==> config.mk <==
export PLATFORM = asap7
export DESIGN_NAME = gray_pipe_driv
export DESIGN_NICKNAME = d
export VERILOG_FILES = /design/src/rtl/gray_pkg.sv /design/src/rtl/gray_pipe_driv_if.sv /design/src/rtl/gray_calc_pipe.sv /design/src/rtl/gray_pipe_driv.sv
export SDC_FILE = /design/constraint.sdc
export NUM_CORES = 1
export LEC_CHECK = 0
export BUFFER_PORTS_ARGS = -buffer_cell BUFx3_ASAP7_75t_R
export CELL_PAD_IN_SITES_DETAIL_PLACEMENT = 1
export CELL_PAD_IN_SITES_GLOBAL_PLACEMENT = 1
export CORE_ASPECT_RATIO = 1.5
export CORE_UTILIZATION = 39
export CORNER = BC
export DETAILED_ROUTE_END_ITERATION = 16
export PLACE_DENSITY_LB_ADDON = 0.1
export SLEW_MARGIN = 20
export SYNTH_ARGS = -nofsm -noshare
export SYNTH_HDL_FRONTEND = slang
export SYNTH_HIERARCHICAL = 1
export SYNTH_MINIMUM_KEEP_SIZE = 0
export SYNTH_SLANG_ARGS = --single-unit
==> constraint.sdc <==
# times in ps, capacitances in fF
create_clock -name s_sys_a_clock -period 700 [get_ports s_sys_a_clock]
set_input_delay 210 -clock s_sys_a_clock [delete_from_list [all_inputs] [get_ports s_sys_a_clock]]
set_output_delay 210 -clock s_sys_a_clock [all_outputs]
set_load 0.5 [all_outputs]
==> src/rtl/gray_pkg.sv <==
// Shared definitions for the gray pipeline driver: FSM encoding, mode codes,
// luma weights, status bit positions and an 8-bit saturation helper.
package gray_pkg;

  typedef enum logic [2:0] {
    ST_IDLE  = 3'd0,
    ST_CHECK = 3'd1,
    ST_RUN   = 3'd2,
    ST_DRAIN = 3'd3,
    ST_DONE  = 3'd4
  } gray_state_e;

  localparam logic [1:0] MODE_AVG   = 2'd0;
  localparam logic [1:0] MODE_LUMA  = 2'd1;
  localparam logic [1:0] MODE_GREEN = 2'd2;

  localparam logic [7:0] LUMA_W_R = 8'd77;
  localparam logic [7:0] LUMA_W_G = 8'd150;
  localparam logic [7:0] LUMA_W_B = 8'd29;

  localparam int STAT_SIZE_ERR = 0;
  localparam int STAT_MODE_ERR = 1;

  function automatic logic [7:0] sat_u8(input logic [9:0] v);
    return (v > 10'd255) ? 8'hFF : v[7:0];
  endfunction

endpackage

==> src/rtl/gray_pipe_driv_if.sv <==
// Pixel stream bundle (valid, word address, word data) passed between the
// read side, the arithmetic pipeline and the BRAM write port.
interface gray_pipe_driv_if #(
  parameter int WD_DAT = 32
);
  logic              vld;
  logic [WD_DAT-1:0] addr;
  logic [WD_DAT-1:0] dat;

  modport master (output vld, addr, dat);
  modport slave  (input  vld, addr, dat);
endinterface

==> src/rtl/gray_calc_pipe.sv <==
// Three-stage RGB-to-gray pipeline: field split, weighted sums, then
// mode select with saturation packed as {gray, B, G, R}.
module gray_calc_pipe
  import gray_pkg::*;
#(
  parameter int WD_DAT = 32
) (
  input  logic                   clk,
  input  logic                   rst_n,
  input  logic [1:0]             i_mode,
  gray_pipe_driv_if.slave        pipe_in,
  gray_pipe_driv_if.master       pipe_out
);

  logic              r_s1_vld;
  logic [WD_DAT-1:0] r_s1_addr;
  logic [23:0]       r_s1_rgb;

  logic              r_s2_vld;
  logic [WD_DAT-1:0] r_s2_addr;
  logic [23:0]       r_s2_rgb;
  logic [9:0]        r_s2_sum;
  logic [17:0]       r_s2_luma;

  logic              r_s3_vld;
  logic [WD_DAT-1:0] r_s3_addr;
  logic [WD_DAT-1:0] r_s3_dat;

  logic [7:0] w_r, w_g, w_b;
  logic [7:0] w_gray;
  logic       w_unused_hi;

  assign w_r = r_s1_rgb[7:0];
  assign w_g = r_s1_rgb[15:8];
  assign w_b = r_s1_rgb[23:16];

  // The top byte of the incoming word carries no pixel information.
  assign w_unused_hi = ^pipe_in.dat[WD_DAT-1:24];

  always_comb begin
    w_gray = r_s2_rgb[15:8];
    case (i_mode)
      MODE_AVG:  w_gray = sat_u8(r_s2_sum / 10'd3);
      MODE_LUMA: w_gray = sat_u8(r_s2_luma[17:8]);
      default:   w_gray = r_s2_rgb[15:8];
    endcase
  end

  always_ff @(posedge clk or negedge rst_n) begin
    if (!rst_n) begin
      r_s1_vld  <= 1'b0;
      r_s1_addr <= '0;
      r_s1_rgb  <= '0;
      r_s2_vld  <= 1'b0;
      r_s2_addr <= '0;
      r_s2_rgb  <= '0;
      r_s2_sum  <= '0;
      r_s2_luma <= '0;
      r_s3_vld  <= 1'b0;
      r_s3_addr <= '0;
      r_s3_dat  <= '0;
    end else begin
      r_s1_vld  <= pipe_in.vld;
      r_s1_addr <= pipe_in.addr;
      r_s1_rgb  <= pipe_in.dat[23:0];

      r_s2_vld  <= r_s1_vld;
      r_s2_addr <= r_s1_addr;
      r_s2_rgb  <= r_s1_rgb;
      r_s2_sum  <= 10'(w_r) + 10'(w_g) + 10'(w_b);
      r_s2_luma <= 18'(LUMA_W_R) * 18'(w_r) + 18'(LUMA_W_G) * 18'(w_g)
                 + 18'(LUMA_W_B) * 18'(w_b);

      r_s3_vld  <= r_s2_vld;
      r_s3_addr <= r_s2_addr;
      r_s3_dat  <= WD_DAT'({w_gray, r_s2_rgb});
    end
  end

  assign pipe_out.vld  = r_s3_vld;
  assign pipe_out.addr = r_s3_addr;
  assign pipe_out.dat  = r_s3_dat;

endmodule

==> src/rtl/gray_pipe_driv.sv <==
// Gray-conversion job driver: validates a shake request, streams N words out
// of BRAM through the gray pipeline and writes them back in place.
module gray_pipe_driv
  import gray_pkg::*;
#(
  parameter int WD_SHK_SYNC = 16,
  parameter int WD_SHK_DLAY = 15,
  parameter int WD_BRAM_DAT = 32,
  parameter int WD_BRAM_WEN = 4,
  parameter int WD_ERR_INFO = 4,
  parameter int WD_SIZE_MAX = 10,
  parameter int NB_RD_LAT   = 2
) (
  input  logic                   s_sys_a_clock,
  input  logic                   s_sys_a_resetn,
  input  logic                   s_shk_gray_wvalid,
  input  logic [WD_SHK_SYNC-1:0] s_shk_gray_smosi,
  input  logic [WD_SHK_DLAY-1:0] s_shk_gray_dmosi,
  output logic                   s_shk_gray_wready,
  output logic [WD_SHK_SYNC-1:0] s_shk_gray_smiso,
  output logic [WD_SHK_DLAY-1:0] s_shk_gray_dmiso,
  output logic [WD_BRAM_DAT-1:0] m_bram_rd_addr,
  output logic                   m_bram_rd_en,
  input  logic [WD_BRAM_DAT-1:0] m_bram_rd_dout,
  output logic [WD_BRAM_DAT-1:0] m_bram_wr_addr,
  output logic [WD_BRAM_DAT-1:0] m_bram_wr_din,
  output logic                   m_bram_wr_en,
  output logic [WD_BRAM_WEN-1:0] m_bram_wr_we,
  output logic                   m_bram_gray_clk,
  input  logic [WD_ERR_INFO-1:0] s_err_gray_info1,
  output logic [WD_ERR_INFO-1:0] m_err_gray_info1
);

  localparam int unsigned N_MAX = 2 ** WD_SIZE_MAX;

  gray_state_e            r_state;
  logic [WD_SHK_SYNC-1:0] r_num;
  logic [WD_SHK_SYNC-1:0] r_smiso;
  logic [1:0]             r_mode;
  logic                   r_size_err;
  logic                   r_mode_err;
  logic                   r_wready;
  logic                   r_rd_en;
  logic [WD_BRAM_DAT-1:0] r_rd_addr;
  logic                   r_vld_sr  [NB_RD_LAT];
  logic [WD_BRAM_DAT-1:0] r_addr_sr [NB_RD_LAT];

  logic                   w_size_bad;
  logic                   w_mode_bad;
  logic                   w_last_rd;
  logic                   w_last_wr;
  logic [WD_SHK_DLAY-1:0] w_stat;
  logic [WD_ERR_INFO-1:0] w_err_loc;
  logic                   w_unused_dmosi;

  gray_pipe_driv_if #(.WD_DAT(WD_BRAM_DAT)) w_pix_in ();
  gray_pipe_driv_if #(.WD_DAT(WD_BRAM_DAT)) w_pix_out ();

  assign w_size_bad = (s_shk_gray_smosi == '0) || (32'(s_shk_gray_smosi) > N_MAX);
  assign w_mode_bad = (s_shk_gray_dmosi[1:0] == 2'd3);
  assign w_last_rd  = (r_rd_addr + WD_BRAM_DAT'(1)) == WD_BRAM_DAT'(r_num);
  assign w_last_wr  = w_pix_out.vld && ((r_smiso + WD_SHK_SYNC'(1)) == r_num);
  assign w_unused_dmosi = ^s_shk_gray_dmosi[WD_SHK_DLAY-1:2];

  always_ff @(posedge s_sys_a_clock or negedge s_sys_a_resetn) begin
    if (!s_sys_a_resetn) begin
      r_state    <= ST_IDLE;
      r_num      <= '0;
      r_smiso    <= '0;
      r_mode     <= '0;
      r_size_err <= 1'b0;
      r_mode_err <= 1'b0;
      r_wready   <= 1'b0;
      r_rd_en    <= 1'b0;
      r_rd_addr  <= '0;
    end else begin
      if (w_pix_out.vld) begin
        r_smiso <= r_smiso + WD_SHK_SYNC'(1);
      end
      unique case (r_state)
        ST_IDLE: begin
          if (s_shk_gray_wvalid) begin
            r_state    <= ST_CHECK;
            r_smiso    <= '0;
            r_size_err <= 1'b0;
            r_mode_err <= 1'b0;
          end
        end
        ST_CHECK: begin
          r_num      <= s_shk_gray_smosi;
          r_mode     <= s_shk_gray_dmosi[1:0];
          r_size_err <= w_size_bad;
          r_mode_err <= w_mode_bad;
          if (w_size_bad || w_mode_bad) begin
            r_state  <= ST_DONE;
            r_wready <= 1'b1;
          end else begin
            r_state   <= ST_RUN;
            r_rd_en   <= 1'b1;
            r_rd_addr <= '0;
          end
        end
        ST_RUN: begin
          if (w_last_rd) begin
            r_rd_en <= 1'b0;
            r_state <= ST_DRAIN;
          end else begin
            r_rd_addr <= r_rd_addr + WD_BRAM_DAT'(1);
          end
        end
        ST_DRAIN: begin
          if (w_last_wr) begin
            r_state  <= ST_DONE;
            r_wready <= 1'b1;
          end
        end
        ST_DONE: begin
          // Requester drops wvalid to acknowledge; only then can a new job start.
          if (!s_shk_gray_wvalid) begin
            r_state    <= ST_IDLE;
            r_wready   <= 1'b0;
            r_size_err <= 1'b0;
            r_mode_err <= 1'b0;
          end
        end
        default: r_state <= ST_IDLE;
      endcase
    end
  end

  // Valid/address follow the BRAM read latency so they line up with rd_dout.
  always_ff @(posedge s_sys_a_clock or negedge s_sys_a_resetn) begin
    if (!s_sys_a_resetn) begin
      for (int i = 0; i < NB_RD_LAT; i++) begin
        r_vld_sr[i]  <= 1'b0;
        r_addr_sr[i] <= '0;
      end
    end else begin
      r_vld_sr[0]  <= r_rd_en;
      r_addr_sr[0] <= r_rd_addr;
      for (int i = 1; i < NB_RD_LAT; i++) begin
        r_vld_sr[i]  <= r_vld_sr[i-1];
        r_addr_sr[i] <= r_addr_sr[i-1];
      end
    end
  end

  assign w_pix_in.vld  = r_vld_sr[NB_RD_LAT-1];
  assign w_pix_in.addr = r_addr_sr[NB_RD_LAT-1];
  assign w_pix_in.dat  = m_bram_rd_dout;

  gray_calc_pipe #(
    .WD_DAT (WD_BRAM_DAT)
  ) u_calc (
    .clk      (s_sys_a_clock),
    .rst_n    (s_sys_a_resetn),
    .i_mode   (r_mode),
    .pipe_in  (w_pix_in.slave),
    .pipe_out (w_pix_out.master)
  );

  always_comb begin
    w_stat                = '0;
    w_stat[STAT_SIZE_ERR] = r_size_err;
    w_stat[STAT_MODE_ERR] = r_mode_err;
    w_err_loc                = '0;
    w_err_loc[STAT_SIZE_ERR] = r_size_err;
    w_err_loc[STAT_MODE_ERR] = r_mode_err;
  end

  assign s_shk_gray_wready = r_wready;
  assign s_shk_gray_smiso  = r_smiso;
  assign s_shk_gray_dmiso  = w_stat;
  assign m_err_gray_info1  = s_err_gray_info1 | w_err_loc;

  assign m_bram_rd_en    = r_rd_en;
  assign m_bram_rd_addr  = r_rd_addr;
  assign m_bram_wr_en    = w_pix_out.vld;
  assign m_bram_wr_addr  = w_pix_out.addr;
  assign m_bram_wr_din   = w_pix_out.dat;
  assign m_bram_wr_we    = {WD_BRAM_WEN{w_pix_out.vld}};
  assign m_bram_gray_clk = s_sys_a_clock;

endmodule

== Yosys cells after proc, flatten, opt, wreduce, memory -nomap -nowiden ==
Index checks and enable logic that the tools add are counted.
Operators by class
  magnitude comparators: 3
  add/sub/neg operators: 6
  mux-type cells: 25
  equality and inequality tests: 15
  reductions and logical operators: 14
  multipliers: 3
  div/mod/pow operators: 1
  bitwise logic cells: 1
Operators with widths (count)
  $mux 32: 2
  $pmux 32 s2: 1
  $mux 16: 3
  $add 32x1->32 const B: 1
  $eq 32x16->1: 1
  $mul 7x8->15 const A: 2
  $gt 10x8->1 const B: 2
  $add 18x13->18: 1
  $add 15x16->17: 1
  $add 16x1->16 const B: 1
  $eq 16x16->1: 1
  $gt 16x11->1 const B: 1
  $logic_not 16->1: 1
  $mux 8: 2
  $pmux 8 s2: 1
  $mux 3: 5
  $pmux 3 s5: 1
  $ne 2x2->1 const B: 7
  $mul 5x8->13 const A: 1
  $add 10x8->10: 1
  $div 10x2->10 const B: 1
  $add 8x8->9: 1
  $pmux 1 s3: 3
  $reduce_and 3->1: 3
  other kinds (15): 24
Storage, ports and cells
  register bits: 346
  bits of input ports: 70
  logic and storage cells: 92
  output and inout port bits: 139

== Logic depth before layout (Yosys ltp) ==
Gate-level depths: netlist (run 1).
  depth in word-level cells: 5
  gate-level depth with buffers: 25
  mapped depth without buffers: 24

== Hierarchy ==
The synthesis (run 1) kept the hierarchy.
Modules (own cells, without submodules)
  gray_calc_pipe: sequential area each 74.679 sq um, cells each 879, instances 1, area an instance 138.889 sq um
  gray_pipe_driv: sequential area each 52.692 sq um, cells each 725, instances 1, area an instance 105.209 sq um

==> results of run 1 <==
cells by family (layout without fill, tap and decap cells):
family	after synthesis	count (layout)	share of synthesized area, %
compound gates	216	216	9.79
xor+xnor	127	127	8.37
fa+ha+maj	86	86	6.77
buf+inv	506	645	10.3
flops	336	336	52.2
other cells	3	349	0.0538
simple gates	330	330	12.5
power breakdown:
part / total, W / internal, W / switching (W)
sequential: 0.000598 / 0.000560 / 0.0000380
clock: 0.000529 / 0.000279 / 0.000250
combinational: 0.00116 / 0.000617 / 0.000542
total: 0.00229 / 0.00146 / 0.000829
routing by layer:
layer | wire length [um] | vias to the layer above | global-route usage [%]
M7 | 0 | - | 0
M6 | 0 | 0 | 0
M5 | 166 | 0 | 1.97
M4 | 304 | 130 | 2.00
M3 | 2880 | 532 | 19.9
M2 | 1620 | 8419 | 15.6
M1 | - | 5328 | -
registers in the layout, indices dropped and copies added (netlist names):
| signal | flops |
|---|---|
| s_shk_gray_smiso | 16 |
| u_calc/r_s2_rgb | 24 |
| u_calc/pipe_out.vld | 1 |
| u_calc/r_s1_vld | 1 |
| r_num | 16 |
| r_size_err | 1 |
| u_calc/r_s1_addr | 32 |
| w_pix_in.addr | 32 |
| u_calc/r_s2_sum | 10 |
| m_bram_rd_en | 1 |
| r_mode | 2 |
| s_shk_gray_wready | 1 |
| m_bram_rd_addr | 32 |
| u_calc/r_s2_addr | 32 |
| w_pix_in.vld | 1 |
| r_addr_sr | 32 |
| u_calc/pipe_out.addr | 32 |
| u_calc/r_s1_rgb | 24 |
| r_mode_err | 1 |
| u_calc/r_s2_vld | 1 |
| r_state | 3 |
| u_calc/pipe_out.dat | 32 |
| u_calc/r_s2_luma | 8 |
| r_vld_sr | 1 |
worst paths after layout:
path,from,to,cells after the start
setup / recovery,u_calc/r_s1_rgb[12],u_calc/r_s2_luma[13],20
hold / removal,w_pix_in.addr[25],u_calc/r_s1_addr[25],1
setup reg to reg,u_calc/r_s1_rgb[12],u_calc/r_s2_luma[13],20
hold reg to reg,w_pix_in.addr[25],u_calc/r_s1_addr[25],1
max in group asynchronous,s_sys_a_resetn,w_pix_in.addr[26],3
min in group asynchronous,s_sys_a_resetn,u_calc/pipe_out.dat[17],1
cells in the mapped netlist, drive strengths merged, types with 37 or more instances:
| library cell | n | share of area (%) |
|---|---|---|
| OA21 | 41 | 1.7 |
| INV | 426 | 7.7 |
| AND3 | 43 | 1.5 |
| AO21 | 66 | 2.4 |
| OR2 | 44 | 1.6 |
| DFFASRHQN | 336 | 52 |
| FA | 72 | 6.0 |
| XNOR2 | 90 | 5.9 |
| NOR2 | 52 | 1.9 |
| XOR2 | 37 | 2.4 |
| OR3 | 59 | 2.1 |
| OR4 | 38 | 1.6 |
| BUF | 80 | 2.7 |
cell type report:
type                    instances  share of cell area (%)
clock buffers                  30                    2.48
clock inverters                 3                   0.195
inverters                     426                    6.60
multi-input cells             759                    32.2
flip-flops and latches        336                    44.9
well taps                     226                    2.32
tie cells                     349                    5.38
repair buffers                186                    5.89
critical path: stages (launching register included):
cell and delay (ps):
DFFASRHQNx1_ASAP7_75t_R 64, FAx1_ASAP7_75t_R 80, XNOR2x2_ASAP7_75t_R 33, FAx1_ASAP7_75t_R 57, INVx1_ASAP7_75t_R 15, MAJx2_ASAP7_75t_R 25, INVx1_ASAP7_75t_R 10, FAx1_ASAP7_75t_R 36
BUFx3_ASAP7_75t_R 20, XOR2x2_ASAP7_75t_R 25, FAx1_ASAP7_75t_R 28, INVx1_ASAP7_75t_R 13, FAx1_ASAP7_75t_R 30, INVx1_ASAP7_75t_R 15, FAx1_ASAP7_75t_R 51, XNOR2x2_ASAP7_75t_R 34
OR4x1_ASAP7_75t_R 25, OA21x2_ASAP7_75t_R 20, MAJx2_ASAP7_75t_R 22, FAx1_ASAP7_75t_R 17, XNOR2x2_ASAP7_75t_R 25
timing repair:
action	in CTS	in global routing
setup endpoints to repair	0	1
hold buffers	0	0
gates resized for setup	0	0
setup buffers	0	2
metrics by stage:
step / hold WS (ps) / setup slack [ps] / util (%) / instance area [um2] / instances
finish: 26.2 / 35.3 / 45.7 / 284 / 2315
global route: 24.1 / 5.58 / 45.7 / 284 / 2315
CTS: 22.8 / 22.9 / 45.6 / 283 / 2312
detailed placement: 31.2 / 27.5 / 44.4 / 276 / 2280
global placement: 30.9 / 29.4 / 44.4 / 276 / 2280
floorplan: 30.8 / 52.6 / - / 259 / 1950
==> summary.md, run 1 <==
| Metric | Value |
|---|---|
| Final nets | 2219 |
| H-tree depth reported by CTS | 1 |
| Via-to-Cell Ratio | 6.22 |
| Data required time at the worst endpoint | 749 ps |
| Layout cell share with drive strength beyond 1 | 25.5% |
| Clock buffer depth | 3 |
| DR pass1 iterations | 4 |
| Hold crit path type | register to register |
| Total detailed-routing wirelength | 4970 um |
| Peak VDD IR | 4700 uV |
| Number of different library cells in the post-synthesis netlist | 50 |
| Number of DRC markers after the initial detailed-route iteration | 424 |
| Peak fanout along the critical path | 7 |
| Number of rows in the core area | 113 |
| Result of the run | completed |
| Half-perimeter wire length after detailed placement | 3890 um |
| Die Footprint | 732 um2 |
| Setup slack of the most critical reg-to-reg path | 35 ps |
| Number of vias in the routed layout | 14400 |
| Syn Area/Cell | 0.152 um2 |
| Total inserted antenna cells | 0 |
| Async set-or-reset flop fraction in the synthesized netlist | 100% |
| Area of the mapped netlist | 244 um2 |
| Via count of the first global-routing pass | 14300 |
| Latest clock arrival within the worst-skew pair | 72 ps |
| Kind of end point of the critical path | register |
| Die extent in y | 32.6 um |
| Clock-pin transition on the worst setup and hold timing paths | between 10 and 15 ps |
| X dimension of the die | ~22 um |
| Startpoint type of the worst setup path | register |
| P&R area growth vs syn | 16.2% |
| Startpoint-to-endpoint class of the critical path | register to register |
| Worst rel slew slack | roughly 27% |
| Count of mapped cells out of synthesis | 1604 |
| Unrepaired setup endpoints after global routing | no |
| Post-synthesis sequential element count | 336 |
| Cell at the root of the clock tree | BUFx8_ASAP7_75t_R |
| Final hold violation count | 0 |
| Port Buffers | 170 |
| Total area of multi-input combinational cells | 91.4 um2 |
| Routed WL per cell | 2.15 um |
| TritonCTS clock tree | built |
| I/O pin count | 209 |
| Static Leakage | 145 nW |
| Final period util | 95.0% |
| Data arrival time at the worst-slack endpoint | 714 ps |
| Commonest non-fill, non-tap cell in the layout | INVx1_ASAP7_75t_R |
| Final critical path time including I/O delays and setup | 665 ps |
| Area taken by flip-flops and latches | 127 um2 |
| Upper clock frequency limit | 1500 MHz |
| Actual transition at the worst max-transition pin | 233 ps |
| Number of warnings reported in the yosys synthesis log | 33 |
| Post-route DRC | 0 |
| Post-layout total power | 0.00229 W |
| Number of failing setup endpoints in the final timing report | 0 |
| Fillers | 3921 |
| Total Neg Setup Slack | 0 ps |
| First-pass GRT wire length | slightly below 8000 um |
| Final Max Slew Viols | 0 |
| Commonest register cell after synthesis | DFFASRHQNx1_ASAP7_75t_R |
| Post-synthesis sequential area ratio | between 50% and 60% |
| Most used cells in the layout excluding fill and tap cells | INVx1_ASAP7_75t_R, DFFASRHQNx1_ASAP7_75t_R, TIEHIx1_ASAP7_75t_R |
| RePlAce Congestion | 0.541 |
| Maximum number of pins on one net before global-route repair | 150 |
| Initial Utilization | 39.3% |
| Number of violations of the max-capacitance limit | 0 |
| Global Route Usage Sum | 8.20% |
| Final worst clock skew | 11.0 ps |
| GRT Residual Overflow | 0 |
| Clock buffers created by TritonCTS | 18 |
| Total core area | 621 um2 |
| Antenna Nets Post-Route | 0 |
| Power density over cell area | 8060 nW/um2 |
Power figures use the tool's default switching activity.
==> run 2: changes to the inputs <==
Settings changed: CELL_PAD_IN_SITES_GLOBAL_PLACEMENT 1 to 2.
==> run 2 against run 1 <==
Effect of this change: first-iteration DRC count decreased by 13%; sequential power about the same; clock skew decreased by 3.9 ps.
==> summary.md, run 2 (synthesis results as in run 1) <==
| Metric | Value |
|---|---|
| Peak VDD IR | 4540 uV (was 4700 uV) |
| Final critical path time including I/O delays and setup | 668 ps (was 665 ps) |
| Placed instance area | 276 um2 (about the same) |
| Commonest non-fill, non-tap cell in the layout | INVx1_ASAP7_75t_R (unchanged) |
| Clock buffers created by TritonCTS | 18 (unchanged) |
| Startpoint-to-endpoint class of the critical path | register to register (unchanged) |
| Startpoint type of the worst setup path | register (unchanged) |
| Result of the run | completed (unchanged) |
| Setup repair bufs after CTS | 0 (unchanged) |
| Half-perimeter wire length after detailed placement | 3820 um (was 3890 um) |
| Most used cells in the layout excluding fill and tap cells | INVx1_ASAP7_75t_R, DFFASRHQNx1_ASAP7_75t_R, TIEHIx1_ASAP7_75t_R (unchanged) |
| Kind of end point of the critical path | register (unchanged) |
| Clock-pin transition on the worst setup and hold timing paths | 17 ps (was 15 ps) |
| Data arrival time at the worst-slack endpoint | 719 ps (was 714 ps) |
| Number of buffers inserted for hold repair after clock tree synthesis | 0 (unchanged) |
| Number of rows in the core area | 113 (unchanged) |
| I/O pin count | 209 (unchanged) |
| Layout cell share with drive strength beyond 1 | 25.5% (about the same) |
| Via-to-Cell Ratio | 6.20 (was 6.22) |
| TritonCTS clock tree | built (unchanged) |
| Total detailed-routing wirelength | 4940 um (was 4970 um) |
| Combinational share of power | 50.5% (was 50.7%) |
| Total Neg Setup Slack | 0 ps (unchanged) |
| Final period util | 95.4% (was 95.0%) |
| X dimension of the die | 22.4 um (unchanged) |
| Timing startpoint of the critical path | u_calc/r_s1_rgb[12] (unchanged) |
| DR pass1 iterations | 4 (unchanged) |
| Post-layout total power | 0.00230 W (was 0.00229 W) |
| Final nets | 2218 (was 2219) |
| Via count of the first global-routing pass | 14100 (was 14300) |
| P&R area growth vs syn | 16.3% (was 16.2%) |
| Data required time at the worst endpoint | 751 ps (was 749 ps) |
| Largest stage delay on the critical path | 65 ps (was 80 ps) |
| Clk pwr share | 23.5% (was 23.1%) |
| First-pass GRT wire length | 7660 um (was 7730 um) |
| Final worst clock skew | 7.05 ps (was 11.0 ps) |
| Hold crit path type | register to register (unchanged) |
| Final hold violation count | 0 (unchanged) |
| Actual transition at the worst max-transition pin | 202 ps (was 233 ps) |
| Most frequent cell on the critical path | FAx1_ASAP7_75t_R (unchanged) |
| Routed WL per cell | 2.14 um (was 2.15 um) |
| Share of total power in sequential cells | 26.0% (was 26.2%) |
| Crit path buffers/inverters | 6 (was 5) |
| Final cell area excluding filler cells | 284 um2 (about the same) |
| Initial Utilization | 39.3% (unchanged) |
| Antenna Nets Post-Route | 0 (unchanged) |
| Power density over cell area | 8090 nW/um2 (was 8060 nW/um2) |
| Global Route Usage Sum | 8.13% (was 8.20%) |
| Cells resized by post-CTS repair | 0 (unchanged) |
| Number of DRC markers after the initial detailed-route iteration | 368 (was 424) |
| Total inserted antenna cells | 0 (unchanged) |
| Proportion of total power due to net switching | 36.7% (was 36.3%) |
| Maximum number of pins on one net before global-route repair | 139 (was 150) |
| Post-route DRC | 0 (unchanged) |
| Unrepaired setup endpoints after global routing | no (unchanged) |
| Number of failing setup endpoints in the final timing report | 0 (unchanged) |
| Die extent in y | 32.6 um (unchanged) |
| Clock buffer depth | 3 (unchanged) |
| Cell at the root of the clock tree | BUFx8_ASAP7_75t_R (unchanged) |
| Port Buffers | 170 (unchanged) |
| PnR worst setup slack | 32.2 ps (was 35.3 ps) |
| Fillers | 3895 (was 3921) |
| GRT Residual Overflow | 0 (unchanged) |
| Chain of cells forming the critical path | XNOR2x2 -> OR3x1 -> INVx1 -> NOR2x1 -> FAx1 -> INVx1 -> FAx1 -> MAJx2 -> MAJx2 -> INVx1 -> FAx1 -> BUFx3 -> XOR2x2 -> FAx1 -> INVx1 -> FAx1 -> INVx1 -> FAx1 -> XNOR2x2 -> OR4x1 -> OA21x2 -> MAJx2 -> FAx1 -> XNOR2x2 (was FAx1 -> XNOR2x2 -> FAx1 -> INVx1 -> MAJx2 -> INVx1 -> FAx1 -> BUFx3 -> XOR2x2 -> FAx1 -> INVx1 -> FAx1 -> INVx1 -> FAx1 -> XNOR2x2 -> OR4x1 -> OA21x2 -> MAJx2 -> FAx1 -> XNOR2x2) |
| Number of violations of the max-capacitance limit | 0 (unchanged) |
| Power spent charging and discharging nets | 0.000842 W (was 0.000829 W) |
| RePlAce Congestion | 0.534 (was 0.541) |
| R2R Path Start | u_calc/r_s1_rgb[12] (unchanged) |
| Cell at the slowest stage of the critical path | DFFASRHQNx1_ASAP7_75t_R (was FAx1_ASAP7_75t_R) |
| Family with the most delay on the worst path | adder cells (unchanged) |
| Peak fanout along the critical path | 6 (was 7) |
| Latest clock arrival within the worst-skew pair | 70 ps (was 72 ps) |
| H-tree depth reported by CTS | 1 (unchanged) |
| Number of vias in the routed layout | 14400 (about the same) |
| Total core area | 621 um2 (unchanged) |
| Origin of the worst min-delay path | u_calc/r_s1_addr[27] (was w_pix_in.addr[25]) |
| Worst slack after detailed placement | 26.1 ps (was 27.5 ps) |
| Die Footprint | 732 um2 (unchanged) |
| Static Leakage | 145 nW (about the same) |
| Internal Dissipation | 0.00145 W (was 0.00146 W) |
| Upper clock frequency limit | 1500 MHz (about the same) |
| Final Max Slew Viols | 0 (unchanged) |
| Worst rel slew slack | 36.9% (was 27.2%) |
-- run 2: cell types whose count changed in the layout (fill, tap and decap cells not counted), sizes merged --
cell,before,now
BUF,216,209
CKINVDC,1,2
INV,428,433
-- run 2: per-layer routing --
metal | track usage, % | up-vias | routed length, um
M1 | - | 5328 | -
M2 | 15.8 | 8434 | 1650
M3 | 19.8 | 469 | 2880
M4 | 1.78 | 121 | 285
M6 | 0.00849 | 0 | 0
M7 | 0 | - | 0
M5 | 1.67 | 2 | 132
-- run 2: final timing paths --
check                      cells after the start  slack [ps]                      end
setup / recovery                              24          32     u_calc/r_s2_luma[13]
hold / removal                                 1          27     u_calc/r_s2_addr[27]
setup reg to reg                              24          32     u_calc/r_s2_luma[13]
hold reg to reg                                1          27     u_calc/r_s2_addr[27]
max in group asynchronous                      3         376            r_addr_sr[61]
min in group asynchronous                      1         143  u_calc/pipe_out.dat[20]
-- run 2: power groups by stage --
stage	Clock (W)	Sequential [W]	Combinational (W)
2_1_floorplan	0.00000231	0.000587	0.00104
3_3_place_gp	0.00000317	0.000610	0.00113
3_5_place_dp	0.00000317	0.000611	0.00114
4_1_cts	0.000552	0.000599	0.00114
5_1_grt	0.000572	0.000599	0.00121
6_report	0.000540	0.000598	0.00116
-- run 2: layout make-up --
| cell class | instances | area (um2) | area share (%) |
|---|---|---|---|
| Clock inverter | 9 | 1.27 | 0.447 |
| Sequential cell | 336 | 127 | 44.9 |
| Timing Repair Buffer | 185 | 16.6 | 5.85 |
| Multi-Input combinational cell | 759 | 91.4 | 32.2 |
| Tie cell | 349 | 15.3 | 5.38 |
| Tap cell | 226 | 6.59 | 2.32 |
| Clock buffer | 24 | 6.66 | 2.35 |
| Inverter | 426 | 18.7 | 6.59 |
-- run 2: per-stage QoR --
stage | utilization [%] | hold slack (ps) | cells
final | 45.7 | 26.6 | 2314
after global routing | 45.7 | 26.1 | 2314
after CTS | 45.6 | 25.6 | 2311
after detailed placement | 44.4 | 31.2 | 2279
after global placement | 44.4 | 30.9 | 2279
after floorplan | - | 30.8 | 1950
==> run 3: changes to the inputs <==
Settings changed: CORE_ASPECT_RATIO 1.5 to 1.75.
Clock period 700 ps to 635 ps, I/O delays scaled along.
==> run 3 against run 2 <==
Effect of this change: non-clock buffer count rose by 36; via count grew 1.7%; critical path type unchanged; largest power group unchanged; design area is 0.96% higher; clock-buffer cell count rose by 3; global-route usage is 0.28 points higher; total power up 12%; sequential share of layout area fell by 0.43 points; worst hold slack got worse by 0.56 ps; final cell count up 2.2%.
==> summary.md, run 3 (synthesis results as in run 1) <==
| Metric | Value |
|---|---|
| Peak fanout along the critical path | 3 (was 6) |
| Clock buffer depth | 3 (unchanged) |
| Origin of the worst min-delay path | w_pix_in.addr[14] (was u_calc/r_s1_addr[27]) |
| Number of failing setup endpoints in the final timing report | 0 (unchanged) |
| Number of DRC markers after the initial detailed-route iteration | 348 (was 368) |
| Routed WL per cell | 2.14 um (about the same) |
| P&R area growth vs syn | 17.4% (was 16.3%) |
| Via-to-Cell Ratio | 6.17 (was 6.20) |
| Die extent in y | 35.1 um (was 32.6 um) |
| Area taken by flip-flops and latches | 127 um2 (unchanged) |
| Layout cell share with drive strength beyond 1 | 26.8% (was 25.5%) |
| Number of violations of the max-capacitance limit | 0 (unchanged) |
| Initial Utilization | 39.3% (about the same) |
| Total detailed-routing wirelength | 5070 um (was 4940 um) |
| Startpoint type of the worst setup path | register (unchanged) |
| Antenna Nets Post-Route | 0 (unchanged) |
| Most used cells in the layout excluding fill and tap cells | INVx1_ASAP7_75t_R, DFFASRHQNx1_ASAP7_75t_R, TIEHIx1_ASAP7_75t_R (unchanged) |
| Total core area | 621 um2 (about the same) |
| Worst flop-to-flop path endpoint | u_calc/r_s2_luma[13] (unchanged) |
| RePlAce Congestion | 0.566 (was 0.534) |
| Static Leakage | 147 nW (was 145 nW) |
| Latest clock arrival within the worst-skew pair | 71 ps (was 70 ps) |
| PnR worst setup slack | 5.98 ps (was 32.2 ps) |
| Kind of end point of the critical path | register (unchanged) |
| Final nets | 2253 (was 2218) |
| Global Route Usage Sum | 8.41% (was 8.13%) |
| TritonCTS clock tree | built (unchanged) |
| Startpoint-to-endpoint class of the critical path | register to register (unchanged) |
| Setup slack of the most critical reg-to-reg path | 6 ps (was 32 ps) |
| Port Buffers | 170 (unchanged) |
| R2R Path Start | u_calc/r_s1_rgb[11] (was u_calc/r_s1_rgb[12]) |
| Worst rel slew slack | 26.0% (was 36.9%) |
| Data required time at the worst endpoint | 688 ps (was 751 ps) |
| Peak VDD IR | 5440 uV (was 4540 uV) |
| Final period util | 99.1% (was 95.4%) |
| Worst slack after detailed placement | 1.89 ps (was 26.1 ps) |
| GRT Residual Overflow | 0 (unchanged) |
| Result of the run | completed (unchanged) |
| Fillers | 3981 (was 3895) |
| Number of rows in the core area | 122 (was 113) |
| Data arrival time at the worst-slack endpoint | 682 ps (was 719 ps) |
| Total area of multi-input combinational cells | 91.5 um2 (was 91.4 um2) |
| Commonest non-fill, non-tap cell in the layout | INVx1_ASAP7_75t_R (unchanged) |
| Final Max Slew Viols | 0 (unchanged) |
| Unrepaired setup endpoints after global routing | yes (was no) |
| Final cell area excluding filler cells | 287 um2 (was 284 um2) |
| First-pass GRT wire length | 7850 um (was 7660 um) |
| Final worst clock skew | 10.0 ps (was 7.05 ps) |
| Hold Path Sink | u_calc/r_s1_addr[14] (was u_calc/r_s2_addr[27]) |
| Die Footprint | 734 um2 (was 732 um2) |
| Via count of the first global-routing pass | 14600 (was 14100) |
| Placed instance area | 278 um2 (was 276 um2) |
| Worst Reg-to-Reg Cells | 22 (was 24) |
| Post-route DRC | 0 (unchanged) |
| H-tree depth reported by CTS | 1 (unchanged) |
| Clock-pin transition on the worst setup and hold timing paths | 18 ps (was 17 ps) |
| DR pass1 iterations | 4 (unchanged) |
| Actual transition at the worst max-transition pin | 237 ps (was 202 ps) |
| Number of vias in the routed layout | 14600 (was 14400) |
| Min-Delay Path Depth | 1 (unchanged) |
| Hold crit path type | register to register (unchanged) |
| Upper clock frequency limit | 1590 MHz (was 1500 MHz) |
| X dimension of the die | 20.9 um (was 22.4 um) |
| Final critical path time including I/O delays and setup | 629 ps (was 668 ps) |
| Total inserted antenna cells | 0 (unchanged) |
| Maximum number of pins on one net before global-route repair | 102 (was 139) |
| Power density over cell area | 9000 nW/um2 (was 8090 nW/um2) |
| I/O pin count | 209 (unchanged) |
| Final hold violation count | 0 (unchanged) |
| Cell at the root of the clock tree | BUFx8_ASAP7_75t_R (unchanged) |
| Number of buffers inserted for hold repair after clock tree synthesis | 0 (unchanged) |
| Half-perimeter wire length after detailed placement | 4040 um (was 3820 um) |
| Clock buffers created by TritonCTS | 17 (was 18) |
## run 3: repair_timing
action                                  4_1_cts  5_1_grt
gates cloned                                  0        0
setup buffers                                 1       16
pin swaps                                     1       24
gates resized for setup                       0        2
endpoints found under the setup margin        1        5
## run 3: worst max-delay path by stage
stage	endpoint	slack (ps)	startpoint	cells after the start
2_1_floorplan	u_calc/r_s2_luma[13]	-4	u_calc/r_s1_rgb[12]	24
5_1_grt	u_calc/r_s2_luma[13]	-21	u_calc/r_s1_rgb[12]	27
4_1_cts	u_calc/r_s2_luma[13]	0.5	u_calc/r_s1_rgb[9]	20
3_5_place_dp	u_calc/r_s2_luma[13]	2	u_calc/r_s1_rgb[12]	25
6_report	u_calc/r_s2_luma[13]	6	u_calc/r_s1_rgb[11]	22
3_3_place_gp	u_calc/r_s2_luma[13]	3	u_calc/r_s1_rgb[12]	25
## run 3: per-layer routing
metal  wire (um)  share of wire (%)  vias to the layer above  GRT usage [%]
M3          3030                 60                      509           21.1
M7             0                  0                        -              0
M2          1530                 30                     8560           15.0
M6             0                  0                        0              0
M1             -                  -                     5391              -
M5           192                3.8                        0           2.22
M4           313                6.2                      139           1.99
## run 3: final cells by class
type | instances | share of cell area (%)
multi-input combinational | 759 | 31.9
clock buffer | 27 | 2.33
inverter | 426 | 6.54
clock inverter | 3 | 0.112
tie | 349 | 5.33
tap | 244 | 2.48
timing repair buffer | 221 | 6.84
sequential | 336 | 44.4
## run 3: worst max-delay path, cell delays in order (launching register included)
cell	delay (ps)
DFFASRHQNx1_ASAP7_75t_R	51
BUFx6f_ASAP7_75t_R	19
FAx1_ASAP7_75t_R	36
BUFx3_ASAP7_75t_R	19
XNOR2x2_ASAP7_75t_R	23
FAx1_ASAP7_75t_R	36
INVx1_ASAP7_75t_R	16
FAx1_ASAP7_75t_R	22
XOR2x2_ASAP7_75t_R	30
XNOR2x2_ASAP7_75t_R	27
FAx1_ASAP7_75t_R	47
FAx1_ASAP7_75t_R	37
INVx1_ASAP7_75t_R	16
FAx1_ASAP7_75t_R	30
INVx1_ASAP7_75t_R	12
FAx1_ASAP7_75t_R	46
BUFx3_ASAP7_75t_R	21
AND2x4_ASAP7_75t_R	13
OR4x1_ASAP7_75t_R	26
OA21x2_ASAP7_75t_R	19
MAJx2_ASAP7_75t_R	21
FAx1_ASAP7_75t_R	18
XNOR2x2_ASAP7_75t_R	25
## run 3: power breakdown
part / total, W / switching (W) / internal, W
logic: 0.00136 / 0.000621 / 0.000737
clock network: 0.000563 / 0.000268 / 0.000295
registers: 0.000658 / 0.0000413 / 0.000617
## run 3: through the flow
step / utilization [%] / TNS (ps) / std cells / hold WS [ps] / total power [W]
4_1_cts: 45.9 / 0 / 2349 / 26.6 / 0.00257
3_5_place_dp: 44.8 / 0 / 2319 / 31.2 / 0.00199
2_1_floorplan: - / -4.30 / 1950 / 30.8 / 0.00180
3_3_place_gp: 44.8 / 0 / 2319 / 30.9 / 0.00197
6_report: 46.2 / 0 / 2365 / 26.1 / 0.00258
5_1_grt: 46.2 / -55.5 / 2365 / 27.6 / 0.00268
